File: src/rtl/reg_access_ctrl_if.sv
// Request/response handshake plus register-bank drive signals for reg_access_ctrl.
// Handshake: a transfer happens on a rising edge where valid and ready are both 1; the source holds its payload stable until then.
interface reg_access_ctrl_if #(
  parameter int W = 16,
  parameter int N = 8,
  parameter int A = 3
) ();
  logic           req_valid;
  logic           req_ready;
  logic           req_wr;
  logic [A-1:0]   req_addr;
  logic [W-1:0]   req_wdata;
  logic [N-1:0]   chosen;
  logic           w_en;
  logic [W-1:0]   w_data;
  logic [N*W-1:0] r_data_all;
  logic           resp_valid;
  logic           resp_ready;
  logic [W-1:0]   resp_data;
  logic           resp_err;

  modport slave (
    input  req_valid, req_wr, req_addr, req_wdata, r_data_all, resp_ready,
    output req_ready, chosen, w_en, w_data, resp_valid, resp_data, resp_err
  );

  modport master (
    output req_valid, req_wr, req_addr, req_wdata, r_data_all, resp_ready,
    input  req_ready, chosen, w_en, w_data, resp_valid, resp_data, resp_err
  );
endinterface

File: src/rtl/reg_access_ctrl.sv
// Sequenced access controller for a bank of N registers: writes are read back
// and compared, reads capture the selected register, out-of-range addresses error out.
module reg_access_ctrl #(
  parameter int W = 16,
  parameter int N = 8,
  parameter int A = 3
) (
  input  logic                 clk,
  input  logic                 rst,
  reg_access_ctrl_if.slave     bus,
  output logic [2:0]           dbg_state
);

  typedef enum logic [2:0] {
    IDLE  = 3'd0,
    WRITE = 3'd1,
    CHECK = 3'd2,
    READ  = 3'd3,
    RESP  = 3'd4
  } state_t;

  state_t         state;
  logic [A-1:0]   addr_q;
  logic [W-1:0]   wdata_q;
  logic [W-1:0]   sel_data;
  logic           addr_oor;

  assign dbg_state = state;
  assign addr_oor  = (int'(bus.req_addr) >= N);

  function automatic logic [N-1:0] onehot(input logic [A-1:0] a);
    logic [N-1:0] v;
    for (int i = 0; i < N; i++) v[i] = (a == A'(i));
    return v;
  endfunction

  always_comb begin
    sel_data = '0;
    for (int i = 0; i < N; i++) begin
      if (addr_q == A'(i)) sel_data = bus.r_data_all[i*W +: W];
    end
  end

  always_ff @(posedge clk or negedge rst) begin
    if (!rst) begin
      state          <= IDLE;
      addr_q         <= '0;
      wdata_q        <= '0;
      bus.req_ready  <= 1'b1;
      bus.chosen     <= '0;
      bus.w_en       <= 1'b0;
      bus.w_data     <= '0;
      bus.resp_valid <= 1'b0;
      bus.resp_data  <= '0;
      bus.resp_err   <= 1'b0;
    end else begin
      case (state)
        IDLE: begin
          if (bus.req_valid && bus.req_ready) begin
            addr_q        <= bus.req_addr;
            wdata_q       <= bus.req_wdata;
            bus.req_ready <= 1'b0;
            if (addr_oor) begin
              bus.resp_valid <= 1'b1;
              bus.resp_err   <= 1'b1;
              bus.resp_data  <= '0;
              state          <= RESP;
            end else if (bus.req_wr) begin
              bus.chosen <= onehot(bus.req_addr);
              bus.w_en   <= 1'b1;
              bus.w_data <= bus.req_wdata;
              state      <= WRITE;
            end else begin
              state <= READ;
            end
          end
        end
        WRITE: begin
          bus.chosen <= '0;
          bus.w_en   <= 1'b0;
          bus.w_data <= '0;
          state      <= CHECK;
        end
        CHECK: begin
          // Written as if/else so an X/Z readback falls to the mismatch branch.
          bus.resp_data <= sel_data;
          if (sel_data == wdata_q) bus.resp_err <= 1'b0;
          else                     bus.resp_err <= 1'b1;
          bus.resp_valid <= 1'b1;
          state          <= RESP;
        end
        READ: begin
          bus.resp_data  <= sel_data;
          bus.resp_err   <= 1'b0;
          bus.resp_valid <= 1'b1;
          state          <= RESP;
        end
        RESP: begin
          if (bus.resp_ready) begin
            bus.resp_valid <= 1'b0;
            bus.req_ready  <= 1'b1;
            state          <= IDLE;
          end
        end
        default: begin
          bus.chosen     <= '0;
          bus.w_en       <= 1'b0;
          bus.w_data     <= '0;
          bus.resp_valid <= 1'b0;
          bus.req_ready  <= 1'b1;
          state          <= IDLE;
        end
      endcase
    end
  end

endmodule
File: src/flat_wrapper.sv
// flat-port wrapper written by rule: the top's interface ports become plain ports
module reg_access_ctrl_flat 
#(
  parameter int W = 16,
  parameter int N = 8,
  parameter int A = 3
)
  (clk, rst, dbg_state, bus_req_valid, bus_req_wr, bus_req_addr, bus_req_wdata, bus_r_data_all, bus_resp_ready, bus_req_ready, bus_chosen, bus_w_en, bus_w_data, bus_resp_valid, bus_resp_data, bus_resp_err);
  reg_access_ctrl_if #(.W(W), .N(N), .A(A)) bus_i ();
  input  logic clk;
  input  logic rst;
  output logic [2:0] dbg_state;
  input wire logic [$bits(bus_i.req_valid)-1:0] bus_req_valid;
  input wire logic [$bits(bus_i.req_wr)-1:0] bus_req_wr;
  input wire logic [$bits(bus_i.req_addr)-1:0] bus_req_addr;
  input wire logic [$bits(bus_i.req_wdata)-1:0] bus_req_wdata;
  input wire logic [$bits(bus_i.r_data_all)-1:0] bus_r_data_all;
  input wire logic [$bits(bus_i.resp_ready)-1:0] bus_resp_ready;
  output wire logic [$bits(bus_i.req_ready)-1:0] bus_req_ready;
  output wire logic [$bits(bus_i.chosen)-1:0] bus_chosen;
  output wire logic [$bits(bus_i.w_en)-1:0] bus_w_en;
  output wire logic [$bits(bus_i.w_data)-1:0] bus_w_data;
  output wire logic [$bits(bus_i.resp_valid)-1:0] bus_resp_valid;
  output wire logic [$bits(bus_i.resp_data)-1:0] bus_resp_data;
  output wire logic [$bits(bus_i.resp_err)-1:0] bus_resp_err;
  assign bus_i.req_valid = bus_req_valid;
  assign bus_i.req_wr = bus_req_wr;
  assign bus_i.req_addr = bus_req_addr;
  assign bus_i.req_wdata = bus_req_wdata;
  assign bus_i.r_data_all = bus_r_data_all;
  assign bus_i.resp_ready = bus_resp_ready;
  assign bus_req_ready = bus_i.req_ready;
  assign bus_chosen = bus_i.chosen;
  assign bus_w_en = bus_i.w_en;
  assign bus_w_data = bus_i.w_data;
  assign bus_resp_valid = bus_i.resp_valid;
  assign bus_resp_data = bus_i.resp_data;
  assign bus_resp_err = bus_i.resp_err;
  reg_access_ctrl #(.W(W), .N(N), .A(A)) u_core (.clk(clk), .rst(rst), .bus(bus_i), .dbg_state(dbg_state));
endmodule
File: config.mk
export PLATFORM = asap7
export DESIGN_NAME = reg_access_ctrl_flat
export DESIGN_NICKNAME = d
export VERILOG_FILES = /design/src/rtl/reg_access_ctrl_if.sv /design/src/rtl/reg_access_ctrl.sv /design/src/flat_wrapper.sv
export SDC_FILE = /design/constraint.sdc
export NUM_CORES = 1
export LEC_CHECK = 0
export ABC_AREA = 1
export BUFFER_PORTS_ARGS = -buffer_cell BUFx4_ASAP7_75t_R
export CORE_AREA = 1 1 18.3 18.5
export CORNER = TC
export DETAILED_ROUTE_END_ITERATION = 10
export DIE_AREA = 0 0 19.3 19.5
export GPL_TIMING_DRIVEN = 1
export PLACE_DENSITY_LB_ADDON = 0.08
export SLEW_MARGIN = 5
export SYNTH_ARGS = -nofsm -noshare
export SYNTH_HDL_FRONTEND = slang
export SYNTH_SLANG_ARGS = --single-unit
File: constraint.sdc
# times in ps, capacitances in fF
create_clock -name clk -period 390 [get_ports clk]
set_input_delay 78 -clock clk [delete_from_list [all_inputs] [get_ports clk]]
set_output_delay 78 -clock clk [all_outputs]
set_load 0.5 [all_outputs]
==> reports/results.tsv, run 1 <==
stage	metric	value	unit
layout	final_layout_size_suffix_gt1_share	31.3	%
sta	finalCritPeriodShare	95.0	%
routing	drt_iter0_drc	145	
pwr	vdd_drop_max	0.00149	V
critical_path	worstSetupPathType	reg -> reg	
sta	fin_tns_setup	0	ps
clock_network	root_buffer	BUFx4	
yosys	synth-seq-cells	66	
floorplan	fp.dieW	19.3	um
sta	fmax	2.70	GHz
yosys	ys_warn_count	1	
clock_network	hold_buffers	0	
critical_path	r2r-end	u_core.bus.resp_err$_DFFE_PN0P_	
sta	slew_violations	0	
placed_design	place_congestion	0.551	
sta	rsz0062_at_grt	false	
clock_network	cts.sinks	66	
critical_path	crit_start	u_core.addr_q[2]$_DFFE_PN0P_	
critical_path	ff2ff_path_depth	13	
layout	finish.net_count	1152	
sta	fin_skew	4.51	ps
layout	multi_input_area	53.0	sq um
clock_network	htree_levels	3	
clock_network	path_clk_slew	26	ps
critical_path	crit_end	u_core.bus.resp_err$_DFFE_PN0P_	
sta	slew_headroom	55.0	%
yosys	synthFlopType	DFFASRHQNx1	
grt	grt_usage	8.42	%
hold_path	min_path_type	in -> async	
grt	grt_max_degree	50	
pwr	leakage	107	nW
yosys	yosys.cell_types.count	28	
routing	via_count	6978	
sta	setup_ws	19.6	ps
floorplan	placeableCoreArea	298	sq um
clock_network	clkLatencyLatePin	65	ps
sta	layout_min_cycle_time	370	ps
grt	grt_pass1_vias	6758	
clock_network	cts_made_buffers	9	
pwr	p_per_area	3150	nW/um^2
critical_path	cp-start-kind	flop	
layout	syn2layout_area_growth	31.9	%
grt	grt_first_pass_wirelength	3830	um
layout	n_antenna_cell	0	
clock_network	cts_resized	0	
critical_path	reg2reg_slack	20	ps
placed_design	hpwlAfterDp	2030	um
sta	hold_viol	0	
floorplan	fp.dieH	19.5	um
routing	antenna_left	0	
job	drv_cap	0	
floorplan	start_util	29.7	%
routing	m3WireLength	1140	um
placed_design	port_buffers	198	
floorplan	floorplan.rows	64	
yosys	synthCells	730	
critical_path	timing.rr.start	u_core.addr_q[2]$_DFFE_PN0P_	
layout	fillers	1640	
sta	timing.hold.ws	31.0	ps
critical_path	arrival	417	ps
routing	wl_m4	180	um
clock_network	cts_setup_buffers	0	
yosys	avgSynthCellArea	0.121	sq um
routing	drc	0	
status	status	complete, no violations	
yosys	synth_top_area_cell	DFFASRHQNx1	
clock_network	cts_tree	done	
sta	setup_viol	0	
yosys	synth_most_common_cell	INVx1	
yosys	synth_common_cells	129 x INVx1, 115 x NAND2x1, 113 x NOR2x1	
routing	wl_m2	1130	um
sta	worst_slew_pin_slew	144	ps
yosys	ys_top_cells_by_area	DFFASRHQNx1 28%, NAND3x1 14%, NAND2x1 11%	
routing	avgRoutedWirePerCell	2.29	um
routing	via_per_inst	6.16	
routing	dr.pass1.iters	6	
yosys	synth_top_area_share	28.3	%
floorplan	die_area	376	sq um
critical_path	required	436	ps
yosys	seq_area_frac_synth	28.3	%
yosys	synth_area	88.4	sq um
yosys	synthArstFlopShare	100	%
clock_network	cts_buffer_depth	2	
placed_design	dp_slack	7.70	ps
grt	grt_overflow	0	
floorplan	io-pin-count	199	
layout	seq_area	25.0	sq um
critical_path	cp_max_fo	23	
critical_path	end_kind	flop	
routing	wirelength	2590	um
-- power by group --
part           total, mW  internal [mW]  switching (mW)
combinational     0.0854         0.0456          0.0396
sequential         0.127          0.127               0
clock              0.154         0.0753          0.0791
total              0.366          0.248           0.119
-- critical path: stages (launching register included) --
cell and delay, ps:
DFFASRHQNx1 76, BUFx6f 40, NAND3x1 30, BUFx6f 35
OAI22x1 29, INVx1 16, NAND2x1 13, OAI21x1 15
NAND2x1 12, NAND2x1 13, NOR2x1 12, NAND2x1 14
NOR2x1 13, OAI21x1 13
-- stage by stage --
step	power, mW	cell area (sq um)	utilization, %	cells
global route	0.381	117	39.1	1133
floorplan	0.161	91.2	-	795
CTS	0.372	116	39.1	1131
global placement	0.217	114	38.5	1115
finish	0.366	117	39.1	1133
detailed placement	0.217	114	38.5	1115
-- cells in the final DEF (no fill, tap or decap), drive strengths merged --
| master | n |
|---|---|
| DFFASRHQN | 66 |
| AO21 | 45 |
| BUF | 243 |
| TIEHI | 66 |
| OAI21 | 16 |
| NOR2 | 120 |
| AO22 | 1 |
| AND2 | 7 |
| OAI22 | 15 |
| AND4 | 13 |
| AND3 | 3 |
| NOR3 | 5 |
| AND5 | 8 |
| AO32 | 16 |
| INV | 144 |
| AOI21 | 1 |
| OA21 | 19 |
| NAND3 | 78 |
| NAND2 | 135 |
| XOR2 | 4 |
-- per-layer routing --
| metal | share of wire (%) | track usage (%) | vias to the layer above |
|---|---|---|---|
| M4 | 6.9 | 2.62 | 122 |
| M1 | - | - | 2786 |
| M7 | 0 | 0 | - |
| M5 | 5.5 | 3.09 | 2 |
| M3 | 44 | 15.4 | 337 |
| M6 | 0 | 0 | 0 |
| M2 | 44 | 20.3 | 3731 |
-- layout make-up --
type	instances	area share (%)
Multi-Input combinational cell	486	45.5
Inverter	141	5.47
Clock inverter	3	0.213
Tie cell	66	2.48
Timing Repair Buffer	230	20.3
Clock buffer	13	1.33
Sequential cell	66	21.5
Tap cell	128	3.20
-- worst min-delay path by stage --
stage                                                 start                                 to  cells after the start
after global placement    u_core.bus.resp_valid$_DFFE_PN0P_  u_core.bus.resp_valid$_DFFE_PN0P_                      1
after global routing                       bus_req_wdata[2]      u_core.wdata_q[2]$_DFFE_PN0P_                      2
final                                                   rst      u_core.wdata_q[2]$_DFFE_PN0P_                      1
after detailed placement  u_core.bus.resp_valid$_DFFE_PN0P_  u_core.bus.resp_valid$_DFFE_PN0P_                      1
after CTS                                               rst   u_core.bus.w_data[1]$_DFFE_PN0P_                      1
after floorplan                                         rst   u_core.bus.req_ready$_DFFE_PN1P_                      0
-- cell families after synthesis --
family,Yosys count,synth area share (%)
other,1,0.0495
DFF,66,28.3
AOI/OAI and AO/OA,113,13.6
buffers and inverters,177,11.6
and+or+nand+nor,369,45.6
xor gates and xnor gates,4,0.726
-- registers in the layout, summed over array words and instances, names as in the netlist --
| signal | flops |
|---|---|
| u_core.bus.resp_data | 16 |
| u_core.bus.resp_err | 1 |
| u_core.wdata_q | 16 |
| u_core.addr_q | 3 |
| u_core.bus.resp_valid | 1 |
| u_core.bus.w_en | 1 |
| u_core.dbg_state | 3 |
| u_core.bus.chosen | 8 |
| u_core.bus.w_data | 16 |
| u_core.bus.req_ready | 1 |
Note: power is estimated with default switching activity, not from simulation.
==> run 2: changes to the inputs <==
- CORE_AREA: 1 1 18.3 18.5 -> 1 1 15.2 22.4
- DIE_AREA: 0 0 19.3 19.5 -> 0 0 16.2 23.4
==> run 2 against run 1 <==
- final cell count grew 2.2%
- core utilization hardly changed
- non-clock buffer count down 2
- sequential power about the same
- worst setup slack better by 6.4 ps
- wire length is 1.0% lower
- clock-buffer cell count shrank 3
- fmax increased by 1.8%
- via count decreased by 0.80%
- worst hold slack worse by 0.53 ps
- clock power fell by 8%
- critical endpoint unchanged
- largest cell class unchanged
==> reports/results.tsv, run 2 (synthesis gave the netlist of run 1 again) <==
stage	metric	value	unit	change
clock_network	cts_made_buffers	9		unchanged
placed_design	hpwlAfterDp	2040	um	+0.96%
layout	syn2layout_area_growth	32.1	%	
clock_network	path_clk_slew	23	ps	-3 ps
routing	wirelength	2570	um	-1.0%
grt	grt_pass1_vias	6651		-1.6%
critical_path	end_kind	flop		
clock_network	root_buffer	BUFx4		
sta	fin_skew	4.57	ps	+0.0539 ps
routing	via_per_inst	5.98		-2.9%
clock_network	cts.sinks	66		unchanged
layout	seq_area	25.0	sq um	unchanged
layout	n_antenna_cell	0		unchanged
layout	post-route-util	39.2	%	about the same
clock_network	cts_tree	done		
clock_network	clkLatencyLatePin	66	ps	about the same
critical_path	arrival	414	ps	-3 ps
critical_path	reg2reg_slack	26	ps	+6 ps
routing	antenna_left	0		unchanged
critical_path	cp-start-kind	flop		
floorplan	placeableCoreArea	298	sq um	about the same
routing	via_count	6922		-0.80%
pwr	leakage	105	nW	-1.4%
sta	setup_viol	0		unchanged
sta	finalCritPeriodShare	93.3	%	-1.7 points
layout	final_layout_size_suffix_gt1_share	31.1	%	-0.21 points
floorplan	start_util	29.7	%	about the same
sta	fin_tns_setup	0	ps	unchanged
layout	fillers	1620		-1.2%
sta	layout_min_cycle_time	364	ps	-6.44 ps
routing	drt_iter0_drc	77		-47%
sta	slew_violations	0		unchanged
layout	layout_common_cells	207 x BUFx4, 129 x INVx1, 115 x NAND2x1, 113 x NOR2x1, 78 x NAND3x1		
clock_network	cts_resized	0		unchanged
routing	dr.pass1.iters	5		-1
sta	fmax	2.75	GHz	+1.8%
clock_network	htree_levels	3		unchanged
grt	grt_first_pass_wirelength	3820	um	-0.29%
floorplan	io-pin-count	199		unchanged
routing	drc	0		unchanged
hold_path	min_path_type	in -> async		
clock_network	cts_buffer_depth	2		unchanged
floorplan	fp.dieH	23.4	um	+20%
clock_network	hold_buffers	0		unchanged
critical_path	required	440	ps	+4 ps
clock_network	cts_setup_buffers	0		unchanged
grt	grt_overflow	0		unchanged
layout	multi_input_area	53.0	sq um	unchanged
floorplan	fp.dieW	16.2	um	-16%
grt	grt_usage	8.27	%	-0.15 points
sta	hold_viol	0		unchanged
floorplan	floorplan.rows	78		+22%
sta	worst_slew_pin_slew	140	ps	-3.87 ps
critical_path	worstSetupPathType	reg -> reg		
placed_design	place_congestion	0.561		+1.9%
layout	reg_top3	u_core.bus.resp_data x16, u_core.bus.w_data x16, u_core.wdata_q x16		
pwr	p_per_area	3020	nW/um^2	-3.9%
layout	finish.net_count	1150		-0.17%
pwr	vdd_drop_max	0.00148	V	-0.71%
grt	grt_max_degree	50		unchanged
placed_design	port_buffers	198		unchanged
status	status	complete, no violations		
sta	rsz0062_at_grt	false		
routing	avgRoutedWirePerCell	2.22	um	-3.1%
critical_path	cp_max_fo	18		-22%
layout	final_common_cell	BUFx4		
floorplan	die_area	379	sq um	+0.73%
sta	slew_headroom	56.2	%	+1.2 points
job	drv_cap	0		unchanged
run 2: cell types whose count changed in the layout (fill, tap and decap cells not counted), sizes merged:
cell and change:
INV +2, BUF -5
run 2: path summary, 6_finish.rpt:
check / startpoint / endpoint / depth (start not counted)
setup / recovery: u_core.addr_q[0]$_DFFE_PN0P_ / u_core.bus.resp_err$_DFFE_PN0P_ / 13
hold / removal: rst / u_core.bus.w_data[8]$_DFFE_PN0P_ / 1
setup reg to reg: u_core.addr_q[0]$_DFFE_PN0P_ / u_core.bus.resp_err$_DFFE_PN0P_ / 13
hold reg to reg: u_core.bus.resp_valid$_DFFE_PN0P_ / u_core.bus.resp_valid$_DFFE_PN0P_ / 1
max in group asynchronous: rst / u_core.wdata_q[12]$_DFFE_PN0P_ / 2
min in group clk: bus_req_wdata[4] / u_core.wdata_q[4]$_DFFE_PN0P_ / 2
run 2: worst max-delay path, cell delays in order (launching register included):
cell and delay [ps]:
DFFASRHQNx1 82, BUFx3 35, NOR2x2 18, BUFx6f 32, NAND3x1 16, NAND2x1 17, NOR2x1 18, NAND2x1 21
XOR2x2 31, NAND2x1 15, NOR2x1 13, NAND2x1 15, NOR2x1 13, OAI21x1 12
run 2: layout make-up:
cell class | count | area share, %
clock buffers | 10 | 0.937
clock inverters | 5 | 0.412
inverters | 141 | 5.46
multi-input cells | 486 | 45.4
flip-flops and latches | 66 | 21.4
well taps | 156 | 3.90
tie cells | 66 | 2.47
repair buffers | 228 | 20.0
run 2: power by group:
part | switching, mW | total, mW | internal [mW]
registers | 0 | 0.127 | 0.127
logic | 0.0392 | 0.0849 | 0.0456
clock network | 0.0838 | 0.141 | 0.0572
total | 0.123 | 0.353 | 0.230
run 2: stage by stage:
step                cells  power, mW  area [sq um]  setup WS, ps  hold slack [ps]
floorplan             795      0.161          91.2          40.7             51.3
global placement     1143      0.217           115          24.2             56.9
detailed placement   1143      0.216           115          20.9             57.1
CTS                  1158      0.359           117          24.4             28.1
global route         1158      0.369           117          8.90             26.6
finish               1158      0.353           117          26.0             30.5
run 2: layer usage:
layer | global-route usage [%] | routed length (um) | vias to the layer above
M1 | - | - | 2781
M2 | 18.7 | 1050 | 3751
M3 | 15.7 | 1180 | 298
M4 | 3.27 | 216 | 92
M5 | 3.02 | 125 | 0
M6 | 0 | 0 | 0
M7 | 0 | 0 | -
